==> src/rtl/mux_pkg.sv <==
// Shared constants for the N-channel registered multiplexer and its arbiter.
package mux_pkg;

    // Selection mode encoding for the modo input
    localparam logic MODO_FIXO = 1'b0;
    localparam logic MODO_RR   = 1'b1;

endpackage : mux_pkg

==> src/rtl/arbitro_rr.sv <==
// Round-robin arbiter: rotating-priority search starting at ptr, one-hot grant.
// ptr moves to one past the granted channel whenever avanca is asserted.
module arbitro_rr #(
    parameter int N = 4
) (
    input  logic                         clock,
    input  logic                         reset,
    input  logic [N-1:0]                 req,
    input  logic                         avanca,
    output logic [N-1:0]                 grant,
    output logic [$clog2(N)-1:0]         grant_idx
);

    localparam int SEL_W = $clog2(N);

    logic [SEL_W-1:0] ptr_reg;
    logic [SEL_W-1:0] ptr_next;
    logic [SEL_W:0]   sum;
    logic [SEL_W-1:0] cand;
    logic             found;

    // Search req starting at ptr, wrapping past N-1 back to 0; first hit wins
    always_comb begin
        grant     = '0;
        grant_idx = '0;
        found     = 1'b0;
        sum       = '0;
        cand      = '0;
        for (int i = 0; i < N; i++) begin
            sum = {1'b0, ptr_reg} + (SEL_W+1)'(i);
            if (sum >= (SEL_W+1)'(N)) begin
                sum = sum - (SEL_W+1)'(N);
            end
            cand = sum[SEL_W-1:0];
            if (!found && req[cand]) begin
                found       = 1'b1;
                grant[cand] = 1'b1;
                grant_idx   = cand;
            end
        end
    end

    // Next pointer: one past the granted channel, wrapping (N need not be a power of two)
    always_comb begin
        if ({1'b0, grant_idx} == (SEL_W+1)'(N - 1)) begin
            ptr_next = '0;
        end else begin
            ptr_next = grant_idx + SEL_W'(1);
        end
    end

    // Pointer register; only advances on a round-robin transfer
    always_ff @(posedge clock or posedge reset) begin
        if (reset) begin
            ptr_reg <= '0;
        end else if (avanca) begin
            ptr_reg <= ptr_next;
        end
    end

endmodule : arbitro_rr

==> src/rtl/mux_arbitro_n.sv <==
// N-channel, WIDTH-bit registered multiplexer with valid/ready handshake.
// Channel chosen by controle (fixed mode) or by a round-robin arbiter.
module mux_arbitro_n
    import mux_pkg::*;
#(
    parameter int WIDTH = 8,
    parameter int N     = 4,
    parameter int SEL_W = $clog2(N)
) (
    input  logic                 clock,
    input  logic                 reset,
    input  logic                 modo,
    input  logic [SEL_W-1:0]     controle,
    input  logic [N-1:0]         in_valid,
    input  logic [N*WIDTH-1:0]   in_data,
    output logic [N-1:0]         in_ready,
    output logic [WIDTH-1:0]     saida,
    output logic                 saida_valid,
    input  logic                 saida_ready,
    output logic [SEL_W-1:0]     canal
);

    logic [WIDTH-1:0] ch_data [N];
    logic [N-1:0]     rr_grant;
    logic [SEL_W-1:0] rr_idx;
    logic [SEL_W-1:0] sel;
    logic             load_en;
    logic             ctrl_ok;
    logic             transfer;
    logic             avanca;

    // Unflatten the input bus into one word per channel
    generate
        for (genvar gi = 0; gi < N; gi++) begin : g_unpack
            assign ch_data[gi] = in_data[gi*WIDTH +: WIDTH];
        end
    endgenerate

    assign load_en  = !saida_valid || saida_ready;
    // controle may exceed N-1 when N is not a power of two
    assign ctrl_ok  = ({1'b0, controle} < (SEL_W+1)'(N));
    assign transfer = |(in_valid & in_ready);
    assign avanca   = transfer && (modo == MODO_RR);

    arbitro_rr #(
        .N(N)
    ) u_arbitro (
        .clock     (clock),
        .reset     (reset),
        .req       (in_valid),
        .avanca    (avanca),
        .grant     (rr_grant),
        .grant_idx (rr_idx)
    );

    // Grant selection: fixed index readiness ignores in_valid, round-robin follows the arbiter
    always_comb begin
        in_ready = '0;
        sel      = controle;
        if (modo == MODO_RR) begin
            sel = rr_idx;
            if (load_en) begin
                in_ready = rr_grant;
            end
        end else if (ctrl_ok && load_en) begin
            in_ready = N'(1) << controle;
        end
    end

    // Output register: load on transfer, drop valid when consumed, hold while stalled
    always_ff @(posedge clock or posedge reset) begin
        if (reset) begin
            saida       <= '0;
            saida_valid <= 1'b0;
            canal       <= '0;
        end else if (transfer) begin
            saida       <= ch_data[sel];
            canal       <= sel;
            saida_valid <= 1'b1;
        end else if (saida_ready) begin
            saida_valid <= 1'b0;
        end
    end

endmodule : mux_arbitro_n

==> config.mk <==
export PLATFORM = ihp-sg13g2
export DESIGN_NAME = mux_arbitro_n
export DESIGN_NICKNAME = d
export VERILOG_FILES = /design/src/rtl/mux_pkg.sv /design/src/rtl/arbitro_rr.sv /design/src/rtl/mux_arbitro_n.sv
export SDC_FILE = /design/constraint.sdc
export NUM_CORES = 1
export LEC_CHECK = 0
export BUFFER_PORTS_ARGS = -buffer_cell sg13g2_buf_4
export CORE_AREA = 17 17 80 83
export DETAILED_ROUTE_END_ITERATION = 8
export DIE_AREA = 0 0 97 100
export PLACE_DENSITY_LB_ADDON = 0.1
export SYNTH_ARGS = -nofsm -noshare
export SYNTH_HDL_FRONTEND = slang
export SYNTH_SLANG_ARGS = --single-unit
==> constraint.sdc <==
create_clock -name clock -period 2.53 [get_ports clock]
set_input_delay 0.1265 -clock clock [delete_from_list [all_inputs] [get_ports clock]]
set_output_delay 0.1265 -clock clock [all_outputs]
set_load 0.02 [all_outputs]
==> ihp-sg13g2_excerpts/config.mk <==
# Excerpt of ihp-sg13g2/config.mk
# The design's config.mk overrides what is set with ?=.
export DONT_USE_CELLS += \
sg13g2_lgcp_1 \
sg13g2_sighold \
sg13g2_slgcp_1 \
sg13g2_dfrbp_2
export MIN_ROUTING_LAYER    ?= Metal2
export MAX_ROUTING_LAYER    ?= Metal5
==> ihp-sg13g2_excerpts/tech.lef <==
# Excerpt of ihp-sg13g2/lef/sg13g2_tech.lef
LAYER Metal2
  TYPE ROUTING ;
  DIRECTION VERTICAL ;
  PITCH 0.48 ;
  WIDTH 0.20 ;
END Metal2
LAYER Metal3
  TYPE ROUTING ;
  DIRECTION HORIZONTAL ;
  PITCH 0.42 ;
  WIDTH 0.20 ;
END Metal3
LAYER Metal4
  TYPE ROUTING ;
  DIRECTION VERTICAL ;
  PITCH 0.48 ;
  WIDTH 0.20 ;
END Metal4
LAYER Metal5
  TYPE ROUTING ;
  DIRECTION HORIZONTAL ;
  PITCH 0.42 ;
  WIDTH 0.20 ;
END Metal5
# Excerpt of ihp-sg13g2/lef/sg13g2_stdcell.lef
SITE CoreSite
  CLASS CORE ;
  SIZE 0.48 BY 3.78 ;
END CoreSite
==> ihp-sg13g2_excerpts/setRC.tcl <==
# Excerpt of ihp-sg13g2/setRC.tcl
# Resistance in kohm and capacitance in pF, per um of wire. Final timing uses extracted values instead.
set_layer_rc -layer Metal2 -resistance 2.53519E-03 -capacitance 1.69121E-04
set_layer_rc -layer Metal3 -resistance 1.54329E-03 -capacitance 1.82832E-04
set_layer_rc -layer Metal4 -resistance 6.31424E-04 -capacitance 1.66454E-04
set_layer_rc -layer Metal5 -resistance 6.84051E-04 -capacitance 8.57431E-05
set_wire_rc -signal -resistance 2.07259E-03 -capacitance 1.73072E-04
set_wire_rc -clock -resistance 2.48603E-03 -capacitance 1.44812E-04
==> ihp-sg13g2_excerpts/cells.lib <==
/* Excerpt of the cell library that the flow read, with its values unchanged. It holds, for a
   selection of cell families, the type with the most instances after synthesis of run 1. It also
   covers part of the worst setup path after layout of run 1. Delay tables are given for some arcs
   of that path. Everything else is left out. */
/* ihp-sg13g2/lib/sg13g2_stdcell_typ_1p20V_25C.lib */
library (sg13g2_stdcell_typ_1p20V_25C) {
  delay_model : table_lookup;
  capacitive_load_unit (1,pf);
  leakage_power_unit : "1pW";
  time_unit : "1ns";
  voltage_unit : "1V";
  nom_temperature : 25;
  nom_voltage : 1.2;
  operating_conditions (sg13g2_stdcell_typ_1p20V_25C) {
    process : 1;
    temperature : 25;
    voltage : 1.2;
  }
  lu_table_template (TIMING_DELAY_7x7ds1) {
    variable_1 : input_net_transition;
    variable_2 : total_output_net_capacitance;
  }
  cell (sg13g2_dfrbpq_1) {
    area : 48.9888;
    cell_leakage_power : 510.516;
    pin (Q) {
      direction : "output";
      function : "IQ";
    }
    pin (CLK) {
      direction : "input";
      capacitance : 0.00276968;
    }
    pin (D) {
      direction : "input";
      capacitance : 0.00141962;
    }
    pin (RESET_B) {
      direction : "input";
      capacitance : 0.00508666;
    }
    ff (IQ,IQN) {
      clear : "RESET_B'";
      clocked_on : "CLK";
      next_state : "D";
    }
  }
  cell (sg13g2_mux2_1) {
    area : 18.144;
    cell_leakage_power : 246.339;
    pin (X) {
      direction : "output";
      function : "(!S*A0)+(S*A1)";
      timing () {
        related_pin : "A1";
        timing_sense : positive_unate;
        timing_type : combinational;
        cell_fall (TIMING_DELAY_7x7ds1) {
          index_1 ("0.0186, 0.0966, 0.174, 0.3294, 0.6408, 1.263, 2.5074");
          index_2 ("0.001, 0.0234, 0.039, 0.0648, 0.108, 0.18, 0.3");
          values ( \
            "0.0969935, 0.171768, 0.209285, 0.267736, 0.364094, 0.52397, 0.790293", \
            "0.128675, 0.204437, 0.242149, 0.300674, 0.397011, 0.557194, 0.823168", \
            "0.152699, 0.230586, 0.268573, 0.327502, 0.423945, 0.58401, 0.850178", \
            "0.188545, 0.271794, 0.310339, 0.370033, 0.467021, 0.627078, 0.893433", \
            "0.239042, 0.332715, 0.372456, 0.432614, 0.529993, 0.690466, 0.957403", \
            "0.306832, 0.41617, 0.459313, 0.521213, 0.618894, 0.779639, 1.04617", \
            "0.400154, 0.532625, 0.581955, 0.649399, 0.748703, 0.910653, 1.17651" \
          );
        }
      }
    }
    pin (A0) {
      direction : "input";
      capacitance : 0.00278055;
    }
    pin (A1) {
      direction : "input";
      capacitance : 0.00288461;
    }
    pin (S) {
      direction : "input";
      capacitance : 0.00505031;
    }
  }
  cell (sg13g2_nand2_1) {
    area : 7.2576;
    cell_leakage_power : 81.2456;
    pin (Y) {
      direction : "output";
      function : "!(A*B)";
    }
    pin (A) {
      direction : "input";
      capacitance : 0.00288593;
    }
    pin (B) {
      direction : "input";
      capacitance : 0.00297812;
    }
  }
  cell (sg13g2_nand2b_2) {
    area : 14.5152;
    pin (Y) {
      direction : "output";
      function : "!(!A_N*B)";
      timing () {
        related_pin : "A_N";
        timing_sense : positive_unate;
        timing_type : combinational;
        cell_fall (TIMING_DELAY_7x7ds1) {
          index_1 ("0.0186, 0.0966, 0.174, 0.3294, 0.6408, 1.263, 2.5074");
          index_2 ("0.001, 0.0468, 0.078, 0.1296, 0.216, 0.36, 0.6");
          values ( \
            "0.0842136, 0.188233, 0.254974, 0.364938, 0.548765, 0.855287, 1.36588", \
            "0.122387, 0.226631, 0.293458, 0.40356, 0.587554, 0.894106, 1.40512", \
            "0.148539, 0.254066, 0.320917, 0.431082, 0.615266, 0.92166, 1.43262", \
            "0.18721, 0.295218, 0.362141, 0.472347, 0.656424, 0.963047, 1.47398", \
            "0.240283, 0.354225, 0.421262, 0.53126, 0.715459, 1.02227, 1.53309", \
            "0.305728, 0.43165, 0.497936, 0.608675, 0.79228, 1.09934, 1.60973", \
            "0.386684, 0.53154, 0.601177, 0.71073, 0.894434, 1.20021, 1.71059" \
          );
        }
      }
    }
    pin (A_N) {
      direction : "input";
      capacitance : 0.00219968;
    }
    pin (B) {
      direction : "input";
      capacitance : 0.00561566;
    }
  }
}
# After elaboration in Yosys (flattened, before gate mapping)
# Cells that the tools add are included.
[op_classes] magnitude_cmp=13 bitwise_logic=5 n_addsub=8 reduce_logical=15 n_shift=1 n_mux=41 eq_ne=1
[op_table] cell="4-bit two-way mux" n=7
[op_table] cell="2-bit two-way mux" n=10
[op_table] cell="8-bit binary-select mux with 2-bit select" n=1
[op_table] cell="8-bit two-way mux" n=2
[op_table] cell="1-bit two-way mux" n=13
[op_table] cell="3-bit >= comparator (second input constant)" n=4
[op_table] cell="2-bit by 3-bit less-than comparator with 1-bit output (second input constant)" n=4
[op_table] cell="4-bit bitwise OR" n=3
[op_table] cell="1-bit binary-select mux with 2-bit select" n=4
[op_table] cell="1-bit demux with 2-bit select" n=4
[op_table] cell="2-bit by 1-bit >= comparator with 1-bit output (second input constant)" n=4
[op_table] cell="1-bit logical AND" n=8
[op_table] cell="2-bit by 1-bit subtractor with 2-bit output (second input constant)" n=4
[op_table] cell="2-bit by 2-bit adder with 3-bit output (second input constant)" n=2
[op_table] cell="4-bit bitwise AND" n=1
[op_table] cell="1-bit zero test" n=4
[op_table] cell="4-bit OR reduction" n=1
[op_table] cell="1-bit by 2-bit << shifter with 4-bit output (first input constant)" n=1
[op_table] cell="2-bit by 1-bit adder with 3-bit output (second input constant)" n=1
[op_table] cell="2-bit by 3-bit >= comparator with 1-bit output (second input constant)" n=1
[op_table] cell="2-bit NOT with 3-bit output" n=1
[op_table] cell="2-bit by 1-bit adder with 2-bit output (second input constant)" n=1
[op_table] cell="2-bit equality test (second input constant)" n=1
[op_table] cell="2-bit nonzero test" n=1
[op_table] cell="1-bit logical OR" n=1
[totals] word_cells=88 in_bits=42 regBits=13

# Logic depth before layout (Yosys ltp)
# Gate-level depths: netlist of run 1.
[depth] depth_word=19 mapped_depth=8

# Cells and area by module
# A second synthesis of run 1 with hierarchy kept.
[unflattened] cells_unflattened=90 hier_area_um2=1788.8
[modules_own_cells] module="mux_arbitro_n" area_each_um2=1387.9 cells_each=56 seq_area_each_um2=538.9 n_inst=1
[modules_own_cells] module="arbitro_rr" area_each_um2=400.9 cells_each=34 seq_area_each_um2=98.0 n_inst=1

# Worst setup path before layout of run 1
# OpenSTA, ideal clock, no wires.
[synth_timing] path_kind="reg-to-reg" startpoint="register saida_valid" endpoint="register u_arbitro.ptr_reg[0]" setup_time_ns=0.122 arrival_ns=1.044 path_buffers=0 slack_ns=1.364 stages_incl_launch_ff=7 synth_period_minus_slack_ns=1.166 path_cell_list="dfrbpq_1 nor2b_1 a21oi_1 and2_1 a221oi_1 nand2b_1 mux2_1"
[synth_between] elab_chain_cells=7 elab_cells_between_ends=8 cone_classes="mux (3); bitwise (1); reduce/logical (4)"
[synth_rtl] item="start: declaration" line_no="mux_arbitro_n.sv:18" text="output logic saida_valid,"
[synth_rtl] item="start signal: assignment" line_no="mux_arbitro_n.sv:74" text="saida_valid <= 1'b0;"
[synth_rtl] item="start signal: assignment" line_no="mux_arbitro_n.sv:79" text="saida_valid <= 1'b1;"
[synth_rtl] item="start signal: assignment" line_no="mux_arbitro_n.sv:81" text="saida_valid <= 1'b0;"
[synth_rtl] item="1-bit zero test *" line_no="mux_arbitro_n.sv:39" text="assign load_en = !saida_valid || saida_ready;"
[synth_rtl] item="1-bit logical OR *" line_no="mux_arbitro_n.sv:39"
[synth_rtl] item="4-bit two-way mux (on tied branches)" line_no="mux_arbitro_n.sv:65, mux_arbitro_n.sv:62"
[synth_rtl] item="4-bit two-way mux *" line_no="mux_arbitro_n.sv:60" text="if (modo == MODO_RR) begin"
[synth_rtl] item="4-bit bitwise AND *" line_no="mux_arbitro_n.sv:42" text="assign transfer = |(in_valid & in_ready);"
[synth_rtl] item="4-bit OR reduction *" line_no="mux_arbitro_n.sv:42"
[synth_rtl] item="1-bit logical AND *" line_no="mux_arbitro_n.sv:43" text="assign avanca = transfer && (modo == MODO_RR);"
[synth_rtl] item="end signal: assignment" line_no="arbitro_rr.sv:57" text="ptr_reg <= ptr_next;"
[synth_rtl] item="end: declaration" line_no="arbitro_rr.sv:16" text="logic [SEL_W-1:0] ptr_reg;"
# Mark *: on every way between the ends. The rest lies on a longest branch, timed or not.
# A chain may end at the register's enable or synchronous reset.

# Worst setup path after layout of run 1
[layout_timing] startpoint="register u_arbitro.ptr_reg[0]" endpoint="register saida[7]"
[layout_between] elab_chain_cells=19 elab_cells_between_ends=72 cone_classes="add/sub (7); order compare (12); mux (37); bitwise (5); reduce/logical (11)"
[layout_rtl] item="parallel branches: the longest is 19 deep, another holds 2-bit by 1-bit adder with 3-bit output"
[layout_rtl] item="end signal: assignment" line_no="mux_arbitro_n.sv:77" text="saida <= ch_data[sel];"
[layout_rtl] item="end: declaration" line_no="mux_arbitro_n.sv:17" text="output logic [WIDTH-1:0] saida,"
# Several ways; the timed one is not identified. The select of a mux whose other input is x is not followed.

# The excerpt's cells in the synthesized netlist of run 1
[synth_cell_usage] cell="dfrbpq_1" n=13 total_area_um2=636.9
[synth_cell_usage] cell="mux2_1" n=11 total_area_um2=199.6
[synth_cell_usage] cell="nand2_1" n=11 total_area_um2=79.8
[synth_cell_usage] cell="nand2b_2" n=4 total_area_um2=58.1
[synth_cell_usage] cell="types not in the excerpt (24)" n=79 total_area_um2=1041.4
[synth_cell_usage] cell="all cells" n=118 total_area_um2=2015.7

# Cell delays on the worst setup path of the routed design of run 1
# Loads are pin plus wire capacitance. Wire resistance can move a delay away from a plain table lookup.
[layout_launch] path_kind="reg-to-reg" launch_clk_at_ns=0.1664
[layout_arcs] cell="dfrbpq_1" arc="CLK->Q" edges="rise->fall" input_wire_delay_ns=0.0000 input_slew_ns=0.0788 fanout=2 output_load_pF=0.0079 arc_delay_ns=0.2002
[layout_arcs] cell="buf_1" arc="A->X" edges="fall->fall" input_wire_delay_ns=0.0001 input_slew_ns=0.0333 fanout=8 output_load_pF=0.0351 arc_delay_ns=0.1399
[layout_arcs] cell="nand2b_2" arc="A_N->Y" edges="fall->fall" input_wire_delay_ns=0.0007 input_slew_ns=0.1143 fanout=4 output_load_pF=0.0168 arc_delay_ns=0.1643
[layout_arcs] cell="nand2b_1" arc="B->Y" edges="fall->rise" input_wire_delay_ns=0.0002 input_slew_ns=0.0635 fanout=1 output_load_pF=0.0042 arc_delay_ns=0.0517
[layout_arcs] cell="nor2_1" arc="B->Y" edges="rise->fall" input_wire_delay_ns=0.0000 input_slew_ns=0.0395 fanout=1 output_load_pF=0.0046 arc_delay_ns=0.0369
[layout_arcs] cell="o21ai_1" arc="A1->Y" edges="fall->rise" input_wire_delay_ns=0.0000 input_slew_ns=0.0332 fanout=2 output_load_pF=0.0073 arc_delay_ns=0.1165
[layout_arcs] cell="buf_1" arc="A->X" edges="rise->rise" input_wire_delay_ns=0.0000 input_slew_ns=0.1076 fanout=8 output_load_pF=0.0940 arc_delay_ns=0.3482
[layout_arcs] cell="mux4_1" arc="S0->X" edges="rise->fall" input_wire_delay_ns=0.0012 input_slew_ns=0.3849 fanout=1 output_load_pF=0.0083 arc_delay_ns=0.3329
[layout_arcs] cell="mux2_1" arc="A1->X" edges="fall->fall" input_wire_delay_ns=0.0001 input_slew_ns=0.0595 fanout=1 output_load_pF=0.0065 arc_delay_ns=0.1322
[layout_path_end] arrival_ns=1.6916 t_required_ns=2.5899 slack_ns=0.8983

==> impl_results.md, run 1 <==
- HP Class: input pin to register
- Min Tclk post-route: around 1.6 ns
- # port buffers: 56
- Number of CTS-inserted buffers: 3
- Gr ovfl total: 0
- Slowest CP cell: buf_1
- Post-DP HPWL: roughly 4.5 mm
- CTS sink count: 13
- Final Hold Vio Count: 0
- Remaining DRCs: 0
- Drt wl/cell: about 28 microns
- Die area: approximately 9700 sq um
- Ys Warns: 1
- Number of nets with antenna violations after routing: 0
- Total Routed Length: ~5 mm
- Dominant cell type by area after synthesis: dfrbpq_1
- Vias in the first global route: approximately 1100
- Final setup fails: 0
- Netlist cell types: 28
- Most frequent CP cell: buf_1
- Chip width: around 97 microns
- Wire length on Metal4: approximately 230 microns
- Multi-input gate area: about 1200 sq um
- First drt pass iteration count: 4
- Worst VDD drop: approximately 3000 uV
- Most frequent cell after synthesis: dfrbpq_1
- CP Class: register to register
- Layout area overhead: 39.69%
- Fin. max-slew vios: 0
- Unrepaired setup endpoints after global routing: false
- Critical Path, Cell by Cell: buf_1 > nand2b_2 > nand2b_1 > nor2_1 > o21ai_1 > buf_1 > mux4_1 > mux2_1
- Critical path's top delay family: buffers and inverters
- Die height: 100 microns
- Placed Area: about 2800 sq um
- Ant. Diodes: 0
- CTS max path bufs: 2
- Clock transition at path regs: ~0.080 ns
- Startpoint types: register
- Worst reg-to-reg setup slack: 0.90 ns
- CP Data Arrival Time: 1.69 ns
- CTS resizes: 0
- Synthesized instance count: around 120
- Skew-Pair Late Insertion Delay: about 0.17 ns
- Post-synth top area share: 31.59%
- Final Cycle Share: between 60% and 70%
- Run status: complete, no violations
- Routed Metal2 length: approximately 2.9 mm
- Wire length of the first global-routing pass: 7.869 mm
- TAP cells: 0
- Worst-margin pin slew: around 0.39 ns
- Layout cell share with drive strength beyond 1: roughly 37%
- Power Density: a little under 400 nW/um^2
- Initial antenna violation count: 0
- I/O pin total: between 50 and 60
- Max reg flops: 8
- FF+latch count, synth: 13
- Final Worst Setup Slack: around 0.90 ns
- Crit-path max FO: 8
- Leakage power: between 80 and 90 nW
- Rows: 16
- CTS Hold Bufs: 0
- Max-fanout violation count: 0
- TritonCTS clock tree: built
- GPL Wtd Cong: 0.5250
- Largest net degree at the start of global routing: 9
- Setup TNS: 0 ns
- Slew headroom: a little over four fifths
- Synth area leaders: dfrbpq_1 32%, mux4_1 15%, mux2_1 9.9%
- Mapped Area: between 2000 and 2500 sq um
- Final Cell Area: 2816 sq um
- Top Layer Used: Metal4
- Post-synthesis sequential area ratio: 31.59%
- Worst Setup End Kind: register
- Drt first-iter violations: a little over 60
- Syn avg cell area: about 17 sq um
- Core area: 3774 sq um
- Final Skew: roughly 0.0001 ns
- Req. time, crit path: between 2 and 3 ns
- Syn nets: 160
- Vias per cell: approximately 6.1
- Final Util: approximately three quarters
- Postcts setup bufs: 0
- Nets: ~230
- Via count: 1115
- Fmax: 612.9 MHz
- DP Worst Slack: 0.8940 ns
- FILL cells: roughly 170
- Initial Util: 53.41%
- Sequential cell area: 636.9 sq um
- Worst stage delay on the critical path: approximately 0.35 ns
- GRT Overall Usage: roughly 7.5%
- Crit path buffers/inverters: 2
- Ys flop type: dfrbpq_1
- DR WL Metal3: slightly above 2 mm
- Clk root buf: buf_2
- Ranking of synthesized cells by instance count: 13 x dfrbpq_1, 11 x mux2_1, 11 x nand2_1
- Htree depth: 1
- Max cap viols: 0
-- worst reg2reg max path: stages, from the launching register on --
cell      delay [ns]
dfrbpq_1        0.20
buf_1           0.14
nand2b_2        0.17
nand2b_1        0.05
nor2_1          0.04
o21ai_1         0.12
buf_1           0.35
mux4_1          0.33
mux2_1          0.13
-- power breakdown --
group,switching (mW),internal (mW)
logic,0.254,0.321
registers,0.0419,0.415
clock network,0.0429,0.0251
total,0.339,0.762
-- metal layers --
metal | vias up | track usage, %
Metal1 | 577 | -
Metal2 | 485 | 20.94
Metal3 | 53 | 10.60
Metal4 | 0 | 0
Metal5 | - | 0
-- final timing paths --
kind	endpoint	depth (start not counted)	startpoint
max	saida[7]$_DFFE_PP0P_	8	u_arbitro.ptr_reg[0]$_DFFE_PP0P_
min	saida_valid$_DFFE_PP0P_	3	saida_ready
max reg2reg	saida[7]$_DFFE_PP0P_	8	u_arbitro.ptr_reg[0]$_DFFE_PP0P_
min reg2reg	canal[0]$_DFFE_PP0P_	2	canal[0]$_DFFE_PP0P_
max in group asynchronous	canal[1]$_DFFE_PP0P_	3	reset
min in group asynchronous	saida_valid$_DFFE_PP0P_	2	reset
-- per-stage QoR --
| step | cells | power (mW) | hold slack, ns |
|---|---|---|---|
| floorplan | 118 | 0.8217 | 0.2881 |
| global placement | 179 | 1.025 | 0.2942 |
| detailed placement | 179 | 1.045 | 0.3072 |
| CTS | 183 | 1.110 | 0.2113 |
| global route | 183 | 1.167 | 0.2261 |
| finish | 183 | 1.101 | 0.2150 |
-- cells in the final DEF, fill, tap and decap left out, types with 5 or more instances in the layout --
master     n
nor2b_1    5
buf_4     56
nand2_1   11
mux2_1    11
nor2_1     6
a21oi_1    9
o21ai_1    9
buf_1     11
dfrbpq_1  13
mux4_1     8
inv_1      8
-- kinds of logic (layout without fill, tap and decap cells) --
family / Yosys count / in the layout / share of synthesized area (%)
flip-flops: 13 / 13 / 31.59
multiplexers: 20 / 20 / 26.01
buffers and inverters: 13 / 78 / 8.101
AO/OA/AOI/OAI: 26 / 26 / 13.23
AND/OR/NAND/NOR: 46 / 46 / 21.06
-- cell type report --
cell class | count | area share (%)
Multi-Input combinational cell | 92 | 43.17
Timing Repair Buffer | 67 | 31.70
Sequential cell | 13 | 22.62
Inverter | 7 | 1.353
Clock buffer | 3 | 0.9665
Clock inverter | 1 | 0.1933
No activity file was read; power rests on OpenSTA's default activity.
==> inputs of run 2 (changes only) <==
--- a/config.mk
+++ b/config.mk
@@ -6,9 +6,9 @@
 export NUM_CORES = 1
 export LEC_CHECK = 0
 export BUFFER_PORTS_ARGS = -buffer_cell sg13g2_buf_4
-export CORE_AREA = 17 17 80 83
+export CORE_MARGIN = 17
+export CORE_UTILIZATION = 49
 export DETAILED_ROUTE_END_ITERATION = 8
-export DIE_AREA = 0 0 97 100
 export PLACE_DENSITY_LB_ADDON = 0.1
 export SYNTH_ARGS = -nofsm -noshare
 export SYNTH_HDL_FRONTEND = slang
==> constraint.sdc (replaced) <==
create_clock -name clock -period 1.7 [get_ports clock]
set_input_delay 0.085 -clock clock [delete_from_list [all_inputs] [get_ports clock]]
set_output_delay 0.085 -clock clock [all_outputs]
set_load 0.02 [all_outputs]
==> impl_results.md, run 2 (synthesis gave the netlist of run 1 again) <==
- Run status: complete, no violations
- FILL cells: 171 (-1.7%)
- CTS Hold Bufs: 0 (unchanged)
- Number of CTS-inserted buffers: 3 (unchanged)
- Setup TNS: 0 ns (unchanged)
- Remaining DRCs: 0 (unchanged)
- Multi-input gate area: 1216 sq um (unchanged)
- Postcts setup bufs: 0 (unchanged)
- Slew headroom: 88.98% (+4.3 points)
- Initial Util: 52.21% (-1.2 points)
- Clk root buf: buf_2
- HP Class: input pin to register
- Ant. Diodes: 0 (unchanged)
- Layout area overhead: 39.87%
- GPL Wtd Cong: 0.5067 (-3.5%)
- Htree depth: 1 (unchanged)
- Max-fanout violation count: 0 (unchanged)
- Worst-margin pin slew: 0.2762 ns (-0.1088 ns)
- Rows: 16 (unchanged)
- Fin. max-slew vios: 0 (unchanged)
- Worst reg2reg startpoint: u_arbitro.ptr_reg[1]$_DFFE_PP0P_
- CP Class: register to register
- Routed Metal2 length: 2.908 mm (+1.5%)
- Initial antenna violation count: 0 (unchanged)
- Final Cycle Share: 84.71% (+20 points)
- First drt pass iteration count: 4 (unchanged)
- Leakage power: 91.17 nW (+8.7%)
- Most common cell after layout, fill and taps aside: buf_4
- Power Density: 580.1 nW/um^2 (+48%)
- Min Tclk post-route: 1.440 ns (-0.1916 ns)
- Die height: 98.14 microns (-1.9%)
- GRT Overall Usage: 7.303% (-0.19 points)
- Nets: 226 (unchanged)
- I/O pin total: 57 (unchanged)
- Clock transition at path regs: 0.08 ns (about the same)
- Max reg flops: 8 (unchanged)
- CP Data Arrival Time: 1.49 ns (-0.20 ns)
- Worst VDD drop: 3915 uV (+28%)
- Fmax: 694.4 MHz (+13%)
- Number of nets with antenna violations after routing: 0 (unchanged)
- Crit-path max FO: 8 (unchanged)
- Core area: 3861 sq um (+2.3%)
- Die area: 9631 sq um (-0.71%)
- Final Hold Vio Count: 0 (unchanged)
- Unrepaired setup endpoints after global routing: false
- Commonest non-fill, non-tap cells in the layout: 56 x buf_4, 13 x dfrbpq_1, 11 x nand2_1, 11 x mux2_1
- Worst r2r dst: saida[4]$_DFFE_PP0P_
- Vias in the first global route: 1140 (-0.70%)
- Wire length on Metal4: 235 microns (+2.6%)
- # port buffers: 56 (unchanged)
- Overall Power: 1.636 mW (+49%)
- Skew-Pair Late Insertion Delay: 0.17 ns (about the same)
- Max cap viols: 0 (unchanged)
- Drt wl/cell: 27.62 microns (-1.1%)
- Startpoint types: register
- Layout cell share with drive strength beyond 1: 37.70% (+1.1 points)
- Gr ovfl total: 0 (unchanged)
- Wire length of the first global-routing pass: 7.632 mm (-3.0%)
- Total Routed Length: 5.055 mm (-1.1%)
- TAP cells: 0 (unchanged)
- Drt first-iter violations: 54 (-13%)
- Worst Reg-to-Reg Cells: 8 (unchanged)
- Final setup fails: 0 (unchanged)
- Hold Crit Start: saida_ready
- DR WL Metal3: 1.910 mm (-5.1%)
- CTS sink count: 13 (unchanged)
- Worst reg-to-reg setup slack: 0.26 ns (-0.64 ns)
- Worst Setup End Kind: register
- Req. time, crit path: 1.75 ns (-0.84 ns)
- CTS max path bufs: 2 (unchanged)
- Vias per cell: 6.158 (+1.1%)
- Via count: 1127 (+1.1%)
- Final Skew: 0.01102 ns (+0.01092 ns)
- Chip width: 98.14 microns (+1.2%)
- TritonCTS clock tree: built
- Worst hold path stage count: 3 (unchanged)
- Hold worst-path end: saida_valid$_DFFE_PP0P_
- Sequential cell area: 636.9 sq um (unchanged)
- Post-DP HPWL: 4.448 mm (about the same)
- CTS resizes: 0 (unchanged)
- Largest net degree at the start of global routing: 9 (unchanged)
-- run 2: cell types whose count changed in the layout (fill, tap and decap cells not counted) --
| cell | delta |
|---|---|
| buf_2 | +2 |
| buf_1 | -2 |
-- run 2: stage by stage --
stage	cell area [sq um]	utilization [%]	instances	hold slack (ns)	worst slack (ns)
2_1_floorplan	2016	-	118	0.2466	0.5336
3_3_place_gp	2787	72.18	179	0.2917	0.3247
3_5_place_dp	2787	72.18	179	0.2956	0.2623
4_1_cts	2820	73.03	183	0.1516	0.2451
5_1_grt	2820	73.03	183	0.1576	0.08119
6_report	2820	73.03	183	0.1644	0.2598
-- run 2: worst max path at each step --
stage / start / end / slack, ns / cells past startpoint
2_1_floorplan: saida_valid$_DFFE_PP0P_ / u_arbitro.ptr_reg[0]$_DFFE_PP0P_ / 0.53 / 6
3_3_place_gp: u_arbitro.ptr_reg[1]$_DFFE_PP0P_ / saida[0]$_DFFE_PP0P_ / 0.32 / 8
3_5_place_dp: u_arbitro.ptr_reg[1]$_DFFE_PP0P_ / saida[4]$_DFFE_PP0P_ / 0.26 / 8
4_1_cts: u_arbitro.ptr_reg[1]$_DFFE_PP0P_ / saida[0]$_DFFE_PP0P_ / 0.25 / 8
5_1_grt: u_arbitro.ptr_reg[1]$_DFFE_PP0P_ / saida[0]$_DFFE_PP0P_ / 0.08 / 8
6_report: u_arbitro.ptr_reg[1]$_DFFE_PP0P_ / saida[4]$_DFFE_PP0P_ / 0.26 / 8
-- run 2: final cells by class --
cell class              count  share of cell area, %
clock inverters             1                 0.1931
repair buffers             67                  31.79
flip-flops and latches     13                  22.59
inverters                   7                  1.351
clock buffers               3                 0.9653
multi-input cells          92                  43.11
-- run 2: where the power goes --
part | internal, mW | switching [mW]
registers | 0.619 | 0.0594
clock network | 0.0373 | 0.0604
logic | 0.481 | 0.379
total | 1.14 | 0.499
-- run 2: metal layers --
metal,global-route usage (%),up-vias,part of all wire (%)
Metal2,20.14,508,58
Metal3,10.33,38,38
Metal1,-,581,-
Metal4,0,0,4.6
Metal5,0,-,0
-- run 2: worst max-delay path, stage by stage (launching register included) --
cell and delay, ns:
dfrbpq_1 0.21, buf_1 0.17, nor2_1 0.07, a21oi_1 0.14, a221oi_1 0.13, a21oi_1 0.10, nand2_1 0.20, buf_2 0.17
mux2_1 0.14
